This run uses the IHP SG13G2 PDK with a modified .lib file. The gates' delay, capacitance and power values were changed, so the results differ from those of the original IHP SG13G2. The other PDK files (.lef, .gds, wire RC) are unchanged.

===== config.mk =====
export PLATFORM = ihp-sg13g2
export DESIGN_NAME = dmem_arbiter
export DESIGN_NICKNAME = d
export VERILOG_FILES = /design/src/rtl/dmem_arbiter.sv
export SDC_FILE = /design/constraint.sdc
export NUM_CORES = 1
export LEC_CHECK = 0
export ABC_AREA = 1
export BUFFER_PORTS_ARGS = -buffer_cell sg13g2_buf_2
export CAP_MARGIN = 20
export CORE_AREA = 20 20 195 198
export DETAILED_ROUTE_END_ITERATION = 7
export DIE_AREA = 0 0 215 218
export LIB_FILES = /design/modified/sg13g2_stdcell_typ_1p20V_25C.lib
export PLACE_DENSITY = 0.78
export SYNTH_ARGS = -nofsm -noshare
export SYNTH_HDL_FRONTEND = slang
export SYNTH_SLANG_ARGS = --single-unit

===== constraint.sdc =====
create_clock -name clk -period 2.1 [get_ports clk]
set_clock_uncertainty 0.2 [all_clocks]
set_input_delay 0.21 -clock clk [delete_from_list [all_inputs] [get_ports clk]]
set_output_delay 0.21 -clock clk [all_outputs]
set_load 0.005 [all_outputs]

===== src/rtl/dmem_arbiter.sv =====
// Round-robin arbiter in front of a single-port data memory.
// Serves requester 0 (CPU) and requester 1 (loader/debug), one registered access every three cycles.
//
// state  | meaning
// IDLE   | arbitrate; capture the winner's command
// ACCESS | drive memory for one cycle; winner's gnt high
// RESP   | winner's done/err high; rdata updated for reads
module dmem_arbiter #(
    parameter int ADDR_W = 8,
    parameter int DATA_W = 32
) (
    input  logic              clk,
    input  logic              rst,
    input  logic              req0,
    input  logic              we0,
    input  logic [31:0]       addr0,
    input  logic [DATA_W-1:0] wdata0,
    output logic              gnt0,
    output logic              done0,
    output logic [DATA_W-1:0] rdata0,
    output logic              err0,
    input  logic              req1,
    input  logic              we1,
    input  logic [31:0]       addr1,
    input  logic [DATA_W-1:0] wdata1,
    output logic              gnt1,
    output logic              done1,
    output logic [DATA_W-1:0] rdata1,
    output logic              err1,
    output logic [ADDR_W-1:0] mem_addr,
    output logic [DATA_W-1:0] mem_din,
    output logic              mem_we,
    input  logic [DATA_W-1:0] mem_dout
);

    typedef enum logic [1:0] {IDLE, ACCESS, RESP} state_t;

    state_t            state, state_nxt;
    logic              last_winner, last_winner_nxt;
    logic              cmd_id, cmd_id_nxt;
    logic              cmd_we, cmd_we_nxt;
    logic [31:0]       cmd_addr, cmd_addr_nxt;
    logic [DATA_W-1:0] cmd_wdata, cmd_wdata_nxt;

    logic              gnt0_nxt, gnt1_nxt, done0_nxt, done1_nxt, err0_nxt, err1_nxt;
    logic [DATA_W-1:0] rdata0_nxt, rdata1_nxt;
    logic [ADDR_W-1:0] mem_addr_nxt;
    logic [DATA_W-1:0] mem_din_nxt;
    logic              mem_we_nxt;

    logic              pick;
    logic              sel_we;
    logic [31:0]       sel_addr;
    logic [DATA_W-1:0] sel_wdata;
    logic              sel_in_range;
    logic              in_range;

    // Any nonzero bit above the memory address width is out of range; no wrap-around.
    assign in_range     = (cmd_addr[31:ADDR_W] == '0);
    assign pick         = (req0 && req1) ? ~last_winner : req1;
    assign sel_we       = pick ? we1 : we0;
    assign sel_addr     = pick ? addr1 : addr0;
    assign sel_wdata    = pick ? wdata1 : wdata0;
    assign sel_in_range = (sel_addr[31:ADDR_W] == '0);

    always_comb begin
        state_nxt       = state;
        last_winner_nxt = last_winner;
        cmd_id_nxt      = cmd_id;
        cmd_we_nxt      = cmd_we;
        cmd_addr_nxt    = cmd_addr;
        cmd_wdata_nxt   = cmd_wdata;
        gnt0_nxt        = 1'b0;
        gnt1_nxt        = 1'b0;
        done0_nxt       = 1'b0;
        done1_nxt       = 1'b0;
        err0_nxt        = 1'b0;
        err1_nxt        = 1'b0;
        rdata0_nxt      = rdata0;
        rdata1_nxt      = rdata1;
        mem_addr_nxt    = mem_addr;
        mem_din_nxt     = mem_din;
        mem_we_nxt      = 1'b0;
        case (state)
            IDLE: begin
                if (req0 || req1) begin
                    state_nxt       = ACCESS;
                    last_winner_nxt = pick;
                    cmd_id_nxt      = pick;
                    cmd_we_nxt      = sel_we;
                    cmd_addr_nxt    = sel_addr;
                    cmd_wdata_nxt   = sel_wdata;
                    gnt0_nxt        = ~pick;
                    gnt1_nxt        = pick;
                    mem_addr_nxt    = sel_addr[ADDR_W-1:0];
                    mem_din_nxt     = sel_wdata;
                    mem_we_nxt      = sel_we && sel_in_range;
                end
            end
            ACCESS: begin
                state_nxt = RESP;
                done0_nxt = ~cmd_id;
                done1_nxt = cmd_id;
                err0_nxt  = ~cmd_id && !in_range;
                err1_nxt  = cmd_id && !in_range;
                if (!cmd_we) begin
                    if (cmd_id) rdata1_nxt = in_range ? mem_dout : '0;
                    else        rdata0_nxt = in_range ? mem_dout : '0;
                end
            end
            RESP: begin
                state_nxt = IDLE;
            end
            default: begin
                state_nxt = IDLE;
            end
        endcase
    end

    always_ff @(posedge clk) begin
        if (rst) begin
            state       <= IDLE;
            last_winner <= 1'b1;
            cmd_id      <= 1'b0;
            cmd_we      <= 1'b0;
            cmd_addr    <= '0;
            cmd_wdata   <= '0;
            gnt0        <= 1'b0;
            gnt1        <= 1'b0;
            done0       <= 1'b0;
            done1       <= 1'b0;
            err0        <= 1'b0;
            err1        <= 1'b0;
            rdata0      <= '0;
            rdata1      <= '0;
            mem_addr    <= '0;
            mem_din     <= '0;
            mem_we      <= 1'b0;
        end else begin
            state       <= state_nxt;
            last_winner <= last_winner_nxt;
            cmd_id      <= cmd_id_nxt;
            cmd_we      <= cmd_we_nxt;
            cmd_addr    <= cmd_addr_nxt;
            cmd_wdata   <= cmd_wdata_nxt;
            gnt0        <= gnt0_nxt;
            gnt1        <= gnt1_nxt;
            done0       <= done0_nxt;
            done1       <= done1_nxt;
            err0        <= err0_nxt;
            err1        <= err1_nxt;
            rdata0      <= rdata0_nxt;
            rdata1      <= rdata1_nxt;
            mem_addr    <= mem_addr_nxt;
            mem_din     <= mem_din_nxt;
            mem_we      <= mem_we_nxt;
        end
    end

endmodule

===== ihp-sg13g2_excerpts/config.mk =====
# Some lines of ihp-sg13g2/config.mk
# The design's config.mk overrides what is set with ?=.
export DONT_USE_CELLS += \
sg13g2_lgcp_1 \
sg13g2_sighold \
sg13g2_slgcp_1 \
sg13g2_dfrbp_2
export MIN_ROUTING_LAYER    ?= Metal2
export MAX_ROUTING_LAYER    ?= Metal5

===== ihp-sg13g2_excerpts/tech.lef =====
# Some lines of ihp-sg13g2/lef/sg13g2_tech.lef
LAYER Metal2
  TYPE ROUTING ;
  DIRECTION VERTICAL ;
  PITCH 0.48 ;
  WIDTH 0.20 ;
END Metal2
LAYER Metal3
  TYPE ROUTING ;
  DIRECTION HORIZONTAL ;
  PITCH 0.42 ;
  WIDTH 0.20 ;
END Metal3
LAYER Metal4
  TYPE ROUTING ;
  DIRECTION VERTICAL ;
  PITCH 0.48 ;
  WIDTH 0.20 ;
END Metal4
LAYER Metal5
  TYPE ROUTING ;
  DIRECTION HORIZONTAL ;
  PITCH 0.42 ;
  WIDTH 0.20 ;
END Metal5
# Some lines of ihp-sg13g2/lef/sg13g2_stdcell.lef
SITE CoreSite
  CLASS CORE ;
  SIZE 0.48 BY 3.78 ;
END CoreSite

===== ihp-sg13g2_excerpts/setRC.tcl =====
# Some lines of ihp-sg13g2/setRC.tcl
# Resistance in kohm and capacitance in pF, per um of wire. Final timing uses extracted values instead.
set_layer_rc -layer Metal2 -resistance 2.53519E-03 -capacitance 1.69121E-04
set_layer_rc -layer Metal3 -resistance 1.54329E-03 -capacitance 1.82832E-04
set_layer_rc -layer Metal4 -resistance 6.31424E-04 -capacitance 1.66454E-04
set_layer_rc -layer Metal5 -resistance 6.84051E-04 -capacitance 8.57431E-05
set_wire_rc -signal -resistance 2.07259E-03 -capacitance 1.73072E-04
set_wire_rc -clock -resistance 2.48603E-03 -capacitance 1.44812E-04

===== ihp-sg13g2_excerpts/modified/cells.lib =====
/* Modified .lib (not the original IHP SG13G2 values) */
/* Excerpt of the modified library that the flow read. Cells: for some kinds of gate, the type with
   the most instances after synthesis of run 1. Some cells of the worst setup path after layout of
   run 1 are included. Delay tables are given for some arcs of that path, cut to the rows and
   columns near its slews and loads. Of an arc's conditions, only those that set its delay on the
   path are kept. The other tables are samples, cut to their first index points. Everything else is
   left out. */
/* /design/modified/sg13g2_stdcell_typ_1p20V_25C.lib (modified) */
library (sg13g2_stdcell_typ_1p20V_25C) {
  delay_model : table_lookup;
  capacitive_load_unit (1,pf);
  leakage_power_unit : "1pW";
  time_unit : "1ns";
  voltage_unit : "1V";
  nom_voltage : 1.2;
  power_lut_template (POWER_7x7ds1) {
    variable_1 : input_transition_time;
    variable_2 : total_output_net_capacitance;
  }
  lu_table_template (TIMING_DELAY_7x7ds1) {
    variable_1 : input_net_transition;
    variable_2 : total_output_net_capacitance;
  }
  power_lut_template (passive_POWER_7x1ds1) {
    variable_1 : input_transition_time;
  }
  cell (sg13g2_a21oi_1) {
    area : 9.072;
    cell_leakage_power : 254.139;
    pin (Y) {
      direction : "output";
      function : "!((A1*A2)+B1)";
      internal_power () {
        related_pin : "B1";
        rise_power (POWER_7x7ds1) {
          index_1 ("0.0186, 0.0966, 0.174");
          index_2 ("0.001, 0.0234, 0.039");
          values ( \
            "0.00284417, 0.00341164, 0.00335929", \
            "0.00276878, 0.00309601, 0.00315693", \
            "0.00296408, 0.00299893, 0.00307439" \
          );
        }
      }
    }
    pin (A1) {
      direction : "input";
      capacitance : 0.00232072;
    }
    pin (A2) {
      direction : "input";
      capacitance : 0.00234811;
    }
    pin (B1) {
      direction : "input";
      capacitance : 0.00221628;
    }
  }
  cell (sg13g2_a21oi_2) {
    area : 14.5152;
    pin (Y) {
      direction : "output";
      function : "!((A1*A2)+B1)";
      timing () {
        related_pin : "B1";
        timing_sense : negative_unate;
        timing_type : combinational;
        when : "(A1 * !A2)";
        cell_rise (TIMING_DELAY_7x7ds1) {
          index_1 ("0.0186, 0.0966");
          index_2 ("0.001, 0.0468, 0.078");
          values ( \
            "0.0446211, 0.19669, 0.297183", \
            "0.0733203, 0.235802, 0.336553" \
          );
        }
      }
    }
    pin (A1) {
      direction : "input";
      capacitance : 0.00447604;
    }
    pin (A2) {
      direction : "input";
      capacitance : 0.00468182;
    }
    pin (B1) {
      direction : "input";
      capacitance : 0.00434288;
    }
  }
  cell (sg13g2_buf_1) {
    area : 7.2576;
    cell_leakage_power : 168.785;
    pin (X) {
      direction : "output";
      function : "A";
    }
    pin (A) {
      direction : "input";
      capacitance : 0.00178808;
    }
  }
  cell (sg13g2_dfrbpq_1) {
    area : 48.9888;
    cell_leakage_power : 1271.18;
    pin (Q) {
      direction : "output";
      function : "IQ";
      timing () {
        related_pin : "CLK";
        timing_sense : non_unate;
        timing_type : rising_edge;
        cell_rise (TIMING_DELAY_7x7ds1) {
          index_1 ("0.0186, 0.0966");
          index_2 ("0.001, 0.0234, 0.039");
          values ( \
            "0.243847, 0.345627, 0.4132", \
            "0.302457, 0.405135, 0.472889" \
          );
        }
      }
    }
    pin (CLK) {
      direction : "input";
      capacitance : 0.00202187;
      internal_power () {
        rise_power (passive_POWER_7x1ds1) {
          index_1 ("0.0186, 0.0966, 0.174");
          values ( \
            "0.00972118, 0.00938124, 0.00940447" \
          );
        }
      }
    }
    pin (D) {
      direction : "input";
      capacitance : 0.00103632;
    }
    pin (RESET_B) {
      direction : "input";
      capacitance : 0.00371326;
    }
    ff (IQ,IQN) {
      clear : "RESET_B'";
      clocked_on : "CLK";
      next_state : "D";
    }
  }
  cell (sg13g2_dlygate4sd3_1) {
    area : 16.3296;
    pin (X) {
      direction : "output";
      function : "A";
      timing () {
        related_pin : "A";
        timing_sense : positive_unate;
        timing_type : combinational;
        cell_rise (TIMING_DELAY_7x7ds1) {
          index_1 ("0.0186, 0.0966, 0.174");
          index_2 ("0.001, 0.0234, 0.039");
          values ( \
            "0.510675, 0.625973, 0.692341", \
            "0.57079, 0.686144, 0.752392", \
            "0.615198, 0.730429, 0.796965" \
          );
        }
      }
    }
    pin (A) {
      direction : "input";
      capacitance : 0.00118638;
    }
  }
  cell (sg13g2_inv_1) {
    area : 5.4432;
    cell_leakage_power : 127.896;
    pin (Y) {
      direction : "output";
      function : "!(A)";
      internal_power () {
        related_pin : "A";
        rise_power (POWER_7x7ds1) {
          index_1 ("0.0186, 0.0966");
          index_2 ("0.001, 0.0234, 0.039");
          values ( \
            "0.00124506, 0.00160107, 0.00159618", \
            "0.00124469, 0.0014029, 0.00146576" \
          );
        }
      }
    }
    pin (A) {
      direction : "input";
      capacitance : 0.0028101;
    }
  }
  cell (sg13g2_inv_2) {
    area : 7.2576;
    pin (Y) {
      direction : "output";
      function : "!(A)";
      timing () {
        related_pin : "A";
        timing_sense : negative_unate;
        timing_type : combinational;
        cell_fall (TIMING_DELAY_7x7ds1) {
          index_1 ("0.0186, 0.0966, 0.174");
          index_2 ("0.001, 0.0468");
          values ( \
            "0.024916, 0.1032", \
            "0.0492741, 0.168839", \
            "0.0618656, 0.217714" \
          );
        }
      }
    }
    pin (A) {
      direction : "input";
      capacitance : 0.00556138;
    }
  }
  cell (sg13g2_mux2_1) {
    area : 18.144;
    cell_leakage_power : 524.702;
    pin (X) {
      direction : "output";
      function : "(!S*A0)+(S*A1)";
      timing () {
        related_pin : "A0";
        timing_sense : positive_unate;
        timing_type : combinational;
        cell_rise (TIMING_DELAY_7x7ds1) {
          index_1 ("0.0186, 0.0966");
          index_2 ("0.001, 0.0234");
          values ( \
            "0.106535, 0.201764", \
            "0.154424, 0.250102" \
          );
        }
      }
    }
    pin (A0) {
      direction : "input";
      capacitance : 0.00244688;
    }
    pin (A1) {
      direction : "input";
      capacitance : 0.00253846;
    }
    pin (S) {
      direction : "input";
      capacitance : 0.00444427;
    }
  }
  cell (sg13g2_nand2_1) {
    area : 7.2576;
    cell_leakage_power : 189.302;
    pin (Y) {
      direction : "output";
      function : "!(A*B)";
      timing () {
        related_pin : "A";
        timing_sense : negative_unate;
        timing_type : combinational;
        cell_fall (TIMING_DELAY_7x7ds1) {
          index_1 ("0.0186, 0.0966");
          index_2 ("0.001, 0.0234, 0.039");
          values ( \
            "0.0476359, 0.196144, 0.296855", \
            "0.0836313, 0.261646, 0.36368" \
          );
        }
      }
    }
    pin (A) {
      direction : "input";
      capacitance : 0.00242418;
    }
    pin (B) {
      direction : "input";
      capacitance : 0.00250162;
    }
  }
  cell (sg13g2_nor2_1) {
    area : 7.2576;
    pin (Y) {
      direction : "output";
      function : "!(A+B)";
      timing () {
        related_pin : "B";
        timing_sense : negative_unate;
        timing_type : combinational;
        cell_fall (TIMING_DELAY_7x7ds1) {
          index_1 ("0.0186, 0.0966");
          index_2 ("0.001, 0.0234");
          values ( \
            "0.0302754, 0.101762", \
            "0.0596112, 0.165298" \
          );
        }
      }
    }
    pin (A) {
      direction : "input";
      capacitance : 0.0022197;
    }
    pin (B) {
      direction : "input";
      capacitance : 0.00213091;
    }
  }
  cell (sg13g2_nor2b_1) {
    area : 9.072;
    cell_leakage_power : 225.346;
    pin (Y) {
      direction : "output";
      function : "!(A+!B_N)";
    }
    pin (A) {
      direction : "input";
      capacitance : 0.00213414;
    }
    pin (B_N) {
      direction : "input";
      capacitance : 0.00165413;
    }
  }
  cell (sg13g2_o21ai_1) {
    area : 9.072;
    cell_leakage_power : 234.284;
    pin (Y) {
      direction : "output";
      function : "!((A1+A2)*B1)";
      timing () {
        related_pin : "B1";
        timing_sense : negative_unate;
        timing_type : combinational;
        when : "(!A1 * A2)";
        cell_rise (TIMING_DELAY_7x7ds1) {
          index_1 ("0.0186, 0.0966, 0.174");
          index_2 ("0.001, 0.0234");
          values ( \
            "0.0327641, 0.129829", \
            "0.06249, 0.18407", \
            "0.0781404, 0.229313" \
          );
        }
      }
    }
    pin (A1) {
      direction : "input";
      capacitance : 0.00320297;
    }
    pin (A2) {
      direction : "input";
      capacitance : 0.00317357;
    }
    pin (B1) {
      direction : "input";
      capacitance : 0.00304915;
    }
  }
  cell (sg13g2_tiehi) {
    area : 7.2576;
    cell_leakage_power : 78.9699;
    pin (L_HI) {
      direction : "output";
      function : "1";
    }
  }
}

(results with the modified .lib)
# Word-level counts from Yosys, hierarchy flattened
# Index checks and enable logic that the tools add are counted.
[word_totals] register_bits=148 input_bits=166 output_inout_bits=111
[classes] eq_ne=2 mux=7 n_bitwise=7 n_reduce_logical=14
[op_table] op="32-bit 2-to-1 mux" n=3
[op_table] op="24-bit logical NOT" n=2
[op_table] op="1-bit NOT" n=7
[op_table] op="3-bit AND reduction" n=2
[op_table] op="1-bit logical AND" n=4
[op_table] op="2-bit one-hot mux with 2 select lines" n=1
[op_table] op="3-bit OR reduction" n=1
[op_table] op="2-bit by 1-bit equality test with 1-bit output (second input constant)" n=1
[op_table] op="2-bit logical NOT" n=1
[op_table] op="1-bit 2-to-1 mux" n=2
[op_table] op="2-bit 2-to-1 mux" n=1
[op_table] op="2-bit != test (second input constant)" n=1
[op_table] op="2-bit AND reduction" n=1
[op_table] op="2-bit OR reduction" n=1
[op_table] op="1-bit logical NOT" n=1
[op_table] op="1-bit logical OR" n=1

# Logic depth before layout (Yosys ltp)
# Gate-level depths: netlist of run 1.
[logic_depth] word_depth=5 ltp_mapped=11 mapped_depth_nobuf=9

# Worst setup path after synthesis of run 1
# Ideal clock, no wire load.
[synth_timing] path_type="flip-flop to flip-flop" from="reg cmd_addr[20]" to="reg rdata0[13]" arrival_time_ns=1.229 slack_ns=0.482 path_stages_with_launch=10 synth_period_minus_slack_ns=1.618 path_cell_list="dfrbpq_1 nor2_2 nand3_1 nor3_2 nor2b_2 buf_8 buf_16 buf_16 a21oi_2 nor2b_2"
[synth_via] elab_chain_len=2
[synth_lines] element="start: declaration" line="42" source="logic [31:0] cmd_addr, cmd_addr_nxt;"
[synth_lines] element="start signal: assignment" line="144" source="cmd_addr <= cmd_addr_nxt;"
[synth_lines] element="24-bit logical NOT" line="59" source="assign in_range = (cmd_addr[31:ADDR_W] == '0);"
[synth_lines] element="32-bit 2-to-1 mux" line="108" source="else rdata0_nxt = in_range ? mem_dout : '0;"
[synth_lines] element="end signal: assignment" line="152" source="rdata0 <= rdata0_nxt;"
[synth_lines] element="end: declaration" line="20" source="output logic [DATA_W-1:0] rdata0,"
# No other way between the ends.
# A chain may end at the register's enable or synchronous reset.

# Final worst setup path of run 1
[layout_timing] from="in req1" to="reg cmd_addr[19]"
[layout_via] elab_chain_len=3 word_cells_on_any_way=5
[layout_lines] element="start: declaration" line="22" source="input logic req1,"
[layout_lines] element="1-bit logical AND" line="60" source="assign pick = (req0 && req1) ? ~last_winner : req1;"
[layout_lines] element="1-bit 2-to-1 mux" line="60"
[layout_lines] element="32-bit 2-to-1 mux" line="62" source="assign sel_addr = pick ? addr1 : addr0;"
# Several ways; a longest one is shown, not always the timed one.

# Cells and area after synthesis of run 1, for the excerpt's cell types
[synth_cell_usage] cell="inv_1" n=190 area_um2=1034.2
[synth_cell_usage] cell="a21oi_1" n=155 area_um2=1406.2
[synth_cell_usage] cell="dfrbpq_1" n=140 area_um2=6858.4
[synth_cell_usage] cell="nor2b_1" n=71 area_um2=644.1
[synth_cell_usage] cell="nor2_1" n=45 area_um2=326.6
[synth_cell_usage] cell="a21oi_2" n=39 area_um2=566.1
[synth_cell_usage] cell="nand2_1" n=34 area_um2=246.8
[synth_cell_usage] cell="buf_1" n=27 area_um2=196.0
[synth_cell_usage] cell="o21ai_1" n=25 area_um2=226.8
[synth_cell_usage] cell="inv_2" n=10 area_um2=72.6
[synth_cell_usage] cell="mux2_1" n=1 area_um2=18.1
[synth_cell_usage] cell="tiehi" n=1 area_um2=7.3
[synth_cell_usage] cell="types not in the excerpt (12)" n=143 area_um2=2168.2
[synth_cell_usage] cell="total" n=881 area_um2=13771.3

# Cell delays on the worst setup path of the routed design of run 1
# Extracted parasitics: loads include the wires, and delays are computed at the effective capacitance, not at the whole load.
[layout_path_start] path_type="input port to flip-flop" port_arrival_ns=0.2100
[layout_path_arcs] cell="dlygate4sd3_1" pins="A -> X" edges="rise -> rise" input_wire_delay_ns=0.0001 in_slew_ns=0.0002 load_pF=0.0068 cell_delay_ns=0.5264
[layout_path_arcs] cell="buf_2" pins="A -> X" edges="rise -> rise" input_wire_delay_ns=0.0001 in_slew_ns=0.0709 load_pF=0.0104 cell_delay_ns=0.1416
[layout_path_arcs] cell="inv_2" pins="A -> Y" edges="rise -> fall" input_wire_delay_ns=0.0001 in_slew_ns=0.0504 load_pF=0.0049 cell_delay_ns=0.0430
[layout_path_arcs] cell="a21oi_2" pins="B1 -> Y" edges="fall -> rise" input_wire_delay_ns=0.0000 in_slew_ns=0.0273 load_pF=0.0278 cell_delay_ns=0.1374
[layout_path_arcs] cell="buf_2" pins="A -> X" edges="rise -> rise" input_wire_delay_ns=0.0001 in_slew_ns=0.1513 load_pF=0.0205 cell_delay_ns=0.2092
[layout_path_arcs] cell="nor2_1" pins="B -> Y" edges="rise -> fall" input_wire_delay_ns=0.0001 in_slew_ns=0.0820 load_pF=0.0072 cell_delay_ns=0.0815
[layout_path_arcs] cell="a21oi_1" pins="B1 -> Y" edges="fall -> rise" input_wire_delay_ns=0.0001 in_slew_ns=0.0551 load_pF=0.0115 cell_delay_ns=0.1349
[layout_path_arcs] cell="dlygate4sd3_1" pins="A -> X" edges="rise -> rise" input_wire_delay_ns=0.0002 in_slew_ns=0.1344 load_pF=0.0040 cell_delay_ns=0.6079
[layout_path_arcs] cell="nand2_1" pins="A -> Y" edges="rise -> fall" input_wire_delay_ns=0.0000 in_slew_ns=0.0562 load_pF=0.0061 cell_delay_ns=0.1020
[layout_path_arcs] cell="o21ai_1" pins="B1 -> Y" edges="fall -> rise" input_wire_delay_ns=0.0001 in_slew_ns=0.1046 load_pF=0.0026 cell_delay_ns=0.0729
[layout_capture] arrival_time_ns=2.2677 required_time_ns=2.2134 slack_ns=-0.0542

(results with the modified .lib)
==> Implementation_results.wiki, run 1 <==
{| class="wikitable"
! Metric !! Value
|-
| Status || finished with violations
|-
| Violated checks || fanout limit, setup timing
|-
| Utilization after layout || 0.710
|-
| Peak ir drop on the vdd network || 6.84 mV
|-
| Number of well taps || 0
|-
| Vias after detailed routing || 8442
|-
| Cell at the root of the clock tree || sg13g2_buf_8
|-
| Buf+Inv Stages, Crit Path || 5
|-
| Final standard cell count with taps included and fillers excluded || 1568
|-
| H-tree Lvls || 5
|-
| Via density || 5.38
|-
| Worst slack at placement || 83.7 ps
|-
| Share of cells above drive strength 1 || 0.306
|-
| Share of the yosys chip area belonging to registers || 0.498
|-
| First-iteration detailed-routing DRC count || 616
|-
| Top cells by area in the synthesized netlist || sg13g2_dfrbpq_1, sg13g2_a21oi_1, sg13g2_inv_1
|-
| Ratio of total power to cell area || 393 nW/µm²
|-
| DR DRC count || 0
|-
| Antenna diodes || 0
|-
| Unrepaired setup endpoints after global routing || true
|-
| Critical Path Source Type || primary input
|-
| Number of cells on the critical path || 10
|-
| Yosys top cell by area || sg13g2_dfrbpq_1
|-
| Total wire length after detailed routing || 42.0 mm
|-
| Number of placement rows || 46
|-
| Post-detailed-placement cell area || 17100 µm²
|-
| Critical path type || in -> reg
|-
| Number of storage elements in the synthesis netlist || 140
|-
| Yosys warning count || 1
|-
| Highest-delay cell along the critical path || sg13g2_dlygate4sd3_1
|-
| Overall Global Routing Usage || 0.117
|-
| Post-synthesis instance total || 881
|-
| Pins over their fanout limit || 1
|-
| Top Ports || 277
|-
| Port Buffer Count || 276
|-
| Max Cap Viol || 0
|-
| Cell family contributing the most delay on the critical path || buffers and inverters
|-
| Number of nets in the layout || 1724
|-
| Area share of the largest cell type after synthesis || 0.498
|-
| Capturing element type of the critical path || flip-flop
|-
| Cell variety after synth || 24
|-
| Worst-margin pin slew || 321 ps
|-
| Area of all placed cells without fillers || 21600 µm²
|-
| TritonCTS clock tree || done
|-
| Number of buffers on the longest clock path || 3
|-
| Largest net degree at the start of global routing || 17
|-
| Final Worst Setup Slack || -54.2 ps
|-
| Reg2reg path depth || 7
|-
| Fmax achieved || 464 MHz
|-
| Area of the die || 46900 µm²
|-
| CTS Buf Count || 49
|-
| Final count of pins violating max slew || 0
|-
| Clock slew at reported path FFs || 40 ps
|-
| Minimum clock period || 2150 ps
|-
| Final antenna-violating net count || 0
|-
| List of cells traversed by the critical path || dlygate4sd3_1 -> buf_2 -> inv_2 -> a21oi_2 -> buf_2 -> nor2_1 -> a21oi_1 -> dlygate4sd3_1 -> nand2_1 -> o21ai_1
|-
| Clock net sink count || 140
|-
| Average cell area after synthesis || 15.6 µm²
|-
| Vias in the first global route || 8384
|-
| Die width || 215 µm
|-
| Global-route congestion overflow total || 0
|-
| Endpoint required time on the critical path || 2210 ps
|-
| TritonRoute pass-1 iters || 7
|-
| Critical path fanouts, max || 8
|-
| Leakage power || 1.20 µW
|-
| Area delta synth->final || 56.6%
|-
| Final HPWL DP || 26.7 mm
|-
| Routed length per placed instance || 26.8 µm
|-
| Chip height || 218 µm
|-
| Final Cycle Share || 1.03
|-
| Clock latency of the later-clocked register in the worst-skew pair || 530 ps
|-
| Effective utilization at floorplan || 0.453
|-
| First-pass GRT wire length || 62.2 mm
|-
| Number of cells traversed by the worst hold path || 8
|-
| Min-delay worst type || in -> reg
|-
| Slowest Stage Delay on Critical Path || 610 ps
|-
| Number of setup violations in the final report || 2
|-
| Placed Cells || 1337
|-
| Critical Path AT || 2270 ps
|-
| Std-Cell Core Area || 30400 µm²
|-
| Worst slew margin || 0.872
|-
| Final Hold Viols || 0
|-
| TNS Setup || -84.6 ps
|-
| Post-synth design cell area || 13800 µm²
|-
| Initial antenna violation count || 0
|-
| GP Congestion || 0.583
|}
[cell usage in the layout, fill, tap and decap left out, drive strengths merged]
master	netlist	layout
nor3	6	6
a221oi	40	40
a21o	1	1
mux2	1	1
inv	200	200
nor2	52	52
nor2b	110	110
buf	71	450
tiehi	1	140
o21ai	25	25
nand3	5	5
dfrbpq	140	140
a21oi	194	194
nand2	35	35
dlygate4sd3	0	169
[repair_timing]
item | in CTS | in global routing
endpoints found under the setup margin | 0 | 66
hold endpoints to repair | 132 | 0
setup buffers | 0 | 1
resized for setup | 0 | 31
hold buffers | 169 | 0
[cell type report]
| cell class | count | area [µm²] |
|---|---|---|
| sequential | 140 | 6860 |
| multi-input combinational | 469 | 4740 |
| clock buffer | 61 | 1610 |
| timing repair buffer | 558 | 6230 |
| fill | 1287 | 8820 |
| inverter | 200 | 1110 |
| tie | 140 | 1020 |
[synthesized netlist by cell type]
master,n
sg13g2_inv_1,190
sg13g2_a21oi_1,155
sg13g2_dfrbpq_1,140
sg13g2_nor2b_1,71
sg13g2_nor2_1,45
sg13g2_a221oi_1,40
sg13g2_a21oi_2,39
sg13g2_nor2b_2,39
sg13g2_nand2_1,34
sg13g2_buf_1,27
sg13g2_o21ai_1,25
sg13g2_buf_8,17
sg13g2_buf_2,14
sg13g2_inv_2,10
sg13g2_buf_4,8
sg13g2_nor2_2,7
sg13g2_buf_16,5
sg13g2_nand3_1,5
sg13g2_nor3_1,3
sg13g2_nor3_2,3
sg13g2_a21o_1,1
sg13g2_mux2_1,1
sg13g2_nand2_2,1
sg13g2_tiehi,1
[worst min-delay path, stage by stage]
cell and delay (ps):
sg13g2_buf_2 80, sg13g2_inv_1 40, sg13g2_a21oi_1 100, sg13g2_nor2_1 70, sg13g2_nand2_1 70, sg13g2_nor2_1 50
sg13g2_nand2_1 60, sg13g2_nor2_1 50
[cells by family after synthesis]
| logic type | after synthesis | synth area share |
|---|---|---|
| buffers and inverters | 271 | 0.158 |
| AOI/OAI and AO/OA | 260 | 0.203 |
| and+or+nand+nor | 208 | 0.140 |
| DFF | 140 | 0.498 |
| muxes | 1 | 0.00132 |
| other | 1 | 0.000527 |
[flip-flops by register name, summed over array words and instances, names as in the netlist, 2 cells and up]
signal and count:
rdata0 32, mem_din 32, state 2, mem_addr 7, cmd_addr 25, rdata1 32
[where the power goes]
group | internal [µW] | switching [µW] | total (µW)
sequential | 3410 | 74.1 | 3490
clock | 2980 | 830 | 3810
combinational | 700 | 477 | 1180
total | 7100 | 1380 | 8480
[worst paths after layout]
kind	start	endpoint	slack, ps
min reg2reg	mem_din[2]$_SDFFE_PP0P_	mem_din[2]$_SDFFE_PP0P_	250
max reg2reg	last_winner$_SDFFE_PP1P_	cmd_addr[19]$_SDFFE_PP0P_	0
min	addr1[22]	mem_we$_SDFF_PP0_	60
max	req1	cmd_addr[19]$_SDFFE_PP0P_	-50
[per-layer routing]
layer   share of wire  wire (µm)  track usage  vias up
Metal2           0.56      23600        0.323     3908
Metal3           0.35      14800        0.146      412
Metal4          0.086       3590       0.0205        3
Metal5        0.00029         12            0        -
Metal1              -          -            -     4119
[metrics by stage]
stage                     hold slack, ps  power, µW
after floorplan                      162       4010
after global placement               232       4340
after detailed placement             235       4370
after CTS                           11.7       8410
after global routing                82.4       8750
final                               55.4       8480
Power figures use the tool's default switching activity.
==> run 2, diff against run 1 <==
--- a/config.mk
+++ b/config.mk
@@ -8,9 +8,10 @@
 export ABC_AREA = 1
 export BUFFER_PORTS_ARGS = -buffer_cell sg13g2_buf_2
 export CAP_MARGIN = 20
-export CORE_AREA = 20 20 195 198
+export CORE_AREA = 30 30 205 208
 export DETAILED_ROUTE_END_ITERATION = 7
-export DIE_AREA = 0 0 215 218
+export DIE_AREA = 0 0 235 238
+export GPL_TIMING_DRIVEN = 0
 export LIB_FILES = /design/modified/sg13g2_stdcell_typ_1p20V_25C.lib
 export PLACE_DENSITY = 0.78
 export SYNTH_ARGS = -nofsm -noshare
(results with the modified .lib)
==> run 2 against run 1 <==
Net effect: the run still ends with fanout limit, setup timing unresolved; final cell count is 1.5% higher; count of clock-buffer cells in the layout stayed put; register-to-register slack hardly changed; non-clock buffer count is 24 higher; sequential share of layout area is 1.6 points lower; final area is 5.2% higher; combinational power is 13% higher; power is 1.8% higher; first-iteration DRC count is 14% higher; flip-flop and latch count stayed put; critical endpoint is now rdata0[9]$_SDFFE_PP0P_; largest power group unchanged.
==> Implementation_results.wiki, run 2 (synthesis gave the netlist of run 1 again) <==
{| class="wikitable"
! Metric !! Value
|-
| DR DRC count || 0 (unchanged)
|-
| Vias after detailed routing || 8737 (+3.5%)
|-
| Number of placement rows || 47 (+2.2%)
|-
| Area delta synth->final || 64.7%
|-
| Clock latency of the later-clocked register in the worst-skew pair || 530 ps (about the same)
|-
| Die width || 235 µm (+9.3%)
|-
| Number of setup violations in the final report || 1 (-1)
|-
| Worst slack at placement || -750 ps (-833 ps)
|-
| Critical Path Source Type || flip-flop
|-
| TNS Setup || -0.818 ps (+83.8 ps)
|-
| Minimum clock period || 2100 ps (-53.4 ps)
|-
| Metal2 track utilization from global routing || 0.280 (-0.0428)
|-
| Routed length per placed instance || 29.5 µm (+10%)
|-
| Global-route congestion overflow total || 0 (unchanged)
|-
| Top Ports || 277 (unchanged)
|-
| Area of the die || 55900 µm² (+19%)
|-
| Overall Global Routing Usage || 0.106 (-0.0111)
|-
| Worst slew margin || 0.838 (-0.0338)
|-
| Min-delay worst type || in -> reg
|-
| Chip height || 238 µm (+9.2%)
|-
| GP Congestion || 0.574 (-1.6%)
|-
| Unrepaired setup endpoints after global routing || true
|-
| Critical path fanouts, max || 8 (unchanged)
|-
| Final antenna-violating net count || 0 (unchanged)
|-
| Pins over their fanout limit || 1 (unchanged)
|-
| Fmax achieved || 476 MHz (+2.5%)
|-
| Final Cycle Share || 1.00 (-0.0254)
|-
| Endpoint required time on the critical path || 2210 ps (about the same)
|-
| Final Worst Setup Slack || -0.818 ps (+53.4 ps)
|-
| Metal4 GRT Util || 0.0218 (+0.00128)
|-
| First-iteration detailed-routing DRC count || 701 (+14%)
|-
| Final HPWL DP || 31.8 mm (+19%)
|-
| Registers with the most flip-flops || mem_din (32), rdata0 (32), rdata1 (32)
|-
| Number of buffers on the longest clock path || 3 (unchanged)
|-
| Vias in the first global route || 8715 (+3.9%)
|-
| Clock slew at reported path FFs || 40 ps (about the same)
|-
| Clock net sink count || 140 (unchanged)
|-
| TritonRoute pass-1 iters || 5 (-2)
|-
| Final standard cell count with taps included and fillers excluded || 1592 (+1.5%)
|-
| Antenna diodes || 0 (unchanged)
|-
| Global routing Metal3 resource utilization || 0.140 (-0.00673)
|-
| Effective utilization at floorplan || 0.444 (-0.00964)
|-
| Number of well taps || 0 (unchanged)
|-
| Leakage power || 1.22 µW (+2.1%)
|-
| Status || finished with violations
|-
| Peak ir drop on the vdd network || 9.66 mV (+41%)
|-
| Port Buffer Count || 275 (-0.36%)
|-
| TritonCTS clock tree || done
|-
| Power consumption || 8630 µW (+1.8%)
|-
| Placed Cells || 1354 (+1.3%)
|-
| Final Hold Viols || 0 (unchanged)
|-
| Commonest cells after routing, fill and taps aside || sg13g2_buf_2, sg13g2_inv_1, sg13g2_dlygate4sd3_1
|-
| Critical path type || reg -> reg
|-
| Max Cap Viol || 0 (unchanged)
|-
| Final count of pins violating max slew || 0 (unchanged)
|-
| Share of cells above drive strength 1 || 0.340 (+0.0343)
|-
| Initial antenna violation count || 0 (unchanged)
|-
| Violated checks || fanout limit, setup timing
|-
| Most common library cell in the layout ignoring fill and taps || sg13g2_buf_2
|-
| Critical Path AT || 2210 ps (-60 ps)
|-
| Worst-margin pin slew || 405 ps (+84.8 ps)
|-
| Utilization after layout || 0.731 (+0.0210)
|-
| Via density || 5.49 (+1.9%)
|-
| Cell at the root of the clock tree || sg13g2_buf_8
|-
| Most crowded layer after global routing || Metal2
|-
| Number of nets in the layout || 1748 (+1.4%)
|-
| Ratio of total power to cell area || 380 nW/µm² (-3.2%)
|-
| First-pass GRT wire length || 66.5 mm (+6.9%)
|-
| H-tree Lvls || 5 (unchanged)
|-
| Capturing element type of the critical path || flip-flop
|-
| CTS Buf Count || 49 (unchanged)
|-
| Total wire length after detailed routing || 46.9 mm (+12%)
|-
| Std-Cell Core Area || 31000 µm² (+2.2%)
|-
| Largest net degree at the start of global routing || 17 (unchanged)
|}
[run 2: cell types whose count changed in the layout (fill, tap and decap cells not counted), moves of 2 or more]
cell / before / now
sg13g2_nor2b_2: 39 / 44
sg13g2_buf_2: 323 / 318
sg13g2_nor2_1: 43 / 45
sg13g2_nor2b_1: 71 / 66
sg13g2_a21oi_1: 155 / 146
sg13g2_buf_4: 2 / 20
sg13g2_buf_16: 16 / 27
sg13g2_buf_1: 72 / 54
sg13g2_buf_8: 37 / 61
sg13g2_dlygate4sd3_1: 169 / 163
sg13g2_nor2_2: 9 / 7
sg13g2_a21oi_2: 39 / 48
[run 2: stage by stage]
stage	hold WS, ps	cell area, µm²
3_5_place_dp	233	17700
3_3_place_gp	231	17300
5_1_grt	16.9	22700
6_report	2.94	22700
2_1_floorplan	162	14800
4_1_cts	4.04	22300
[run 2: worst paths after layout]
check,from,endpoint,slack [ps],cells past startpoint
worst min register to register,cmd_addr[7]$_SDFFE_PP0P_,cmd_addr[7]$_SDFFE_PP0P_,250,2
worst min-delay path,addr0[20],mem_we$_SDFF_PP0_,3,8
worst max-delay path,cmd_addr[12]$_SDFFE_PP0P_,rdata0[9]$_SDFFE_PP0P_,-0.8,11
worst max register to register,cmd_addr[12]$_SDFFE_PP0P_,rdata0[9]$_SDFFE_PP0P_,-0.8,11
[run 2: per-layer routing]
layer / vias to the layer above / wire [µm]
Metal4: 2 / 4490
Metal3: 505 / 17000
Metal5: - / 21
Metal2: 4062 / 25400
Metal1: 4168 / -
[run 2: power breakdown]
part / switching (µW) / internal [µW]
sequential: 65.8 / 3410
combinational: 520 / 814
clock: 834 / 2980
[run 2: repair_timing]
action | in CTS | in global routing
hold endpoints to repair | 130 | 0
cloned | 0 | 0
setup endpoints to repair | 101 | 113
resized for setup | 47 | 65
pin swaps | 2 | 8
setup buffers | 4 | 9
hold buffers | 163 | 0
[run 2: critical path: stages (launching register included)]
cell and delay (ps):
sg13g2_dfrbpq_1 280, sg13g2_nor2_2 90, sg13g2_nand3_1 190, sg13g2_nor3_2 150
sg13g2_nand2_2 110, sg13g2_nor2b_2 120, sg13g2_buf_8 160, sg13g2_buf_1 110
sg13g2_buf_8 120, sg13g2_buf_8 120, sg13g2_a21oi_1 100, sg13g2_nor2b_1 130
[run 2: final cells by class]
class,count,area [µm²]
Buffer,71,1090
Clock buffer,61,1610
Fill cell,1236,8360
Inverter,200,1110
Multi-Input combinational cell,469,4810
Sequential cell,140,6860
Tie cell,140,1020
Timing Repair Buffer,511,6190
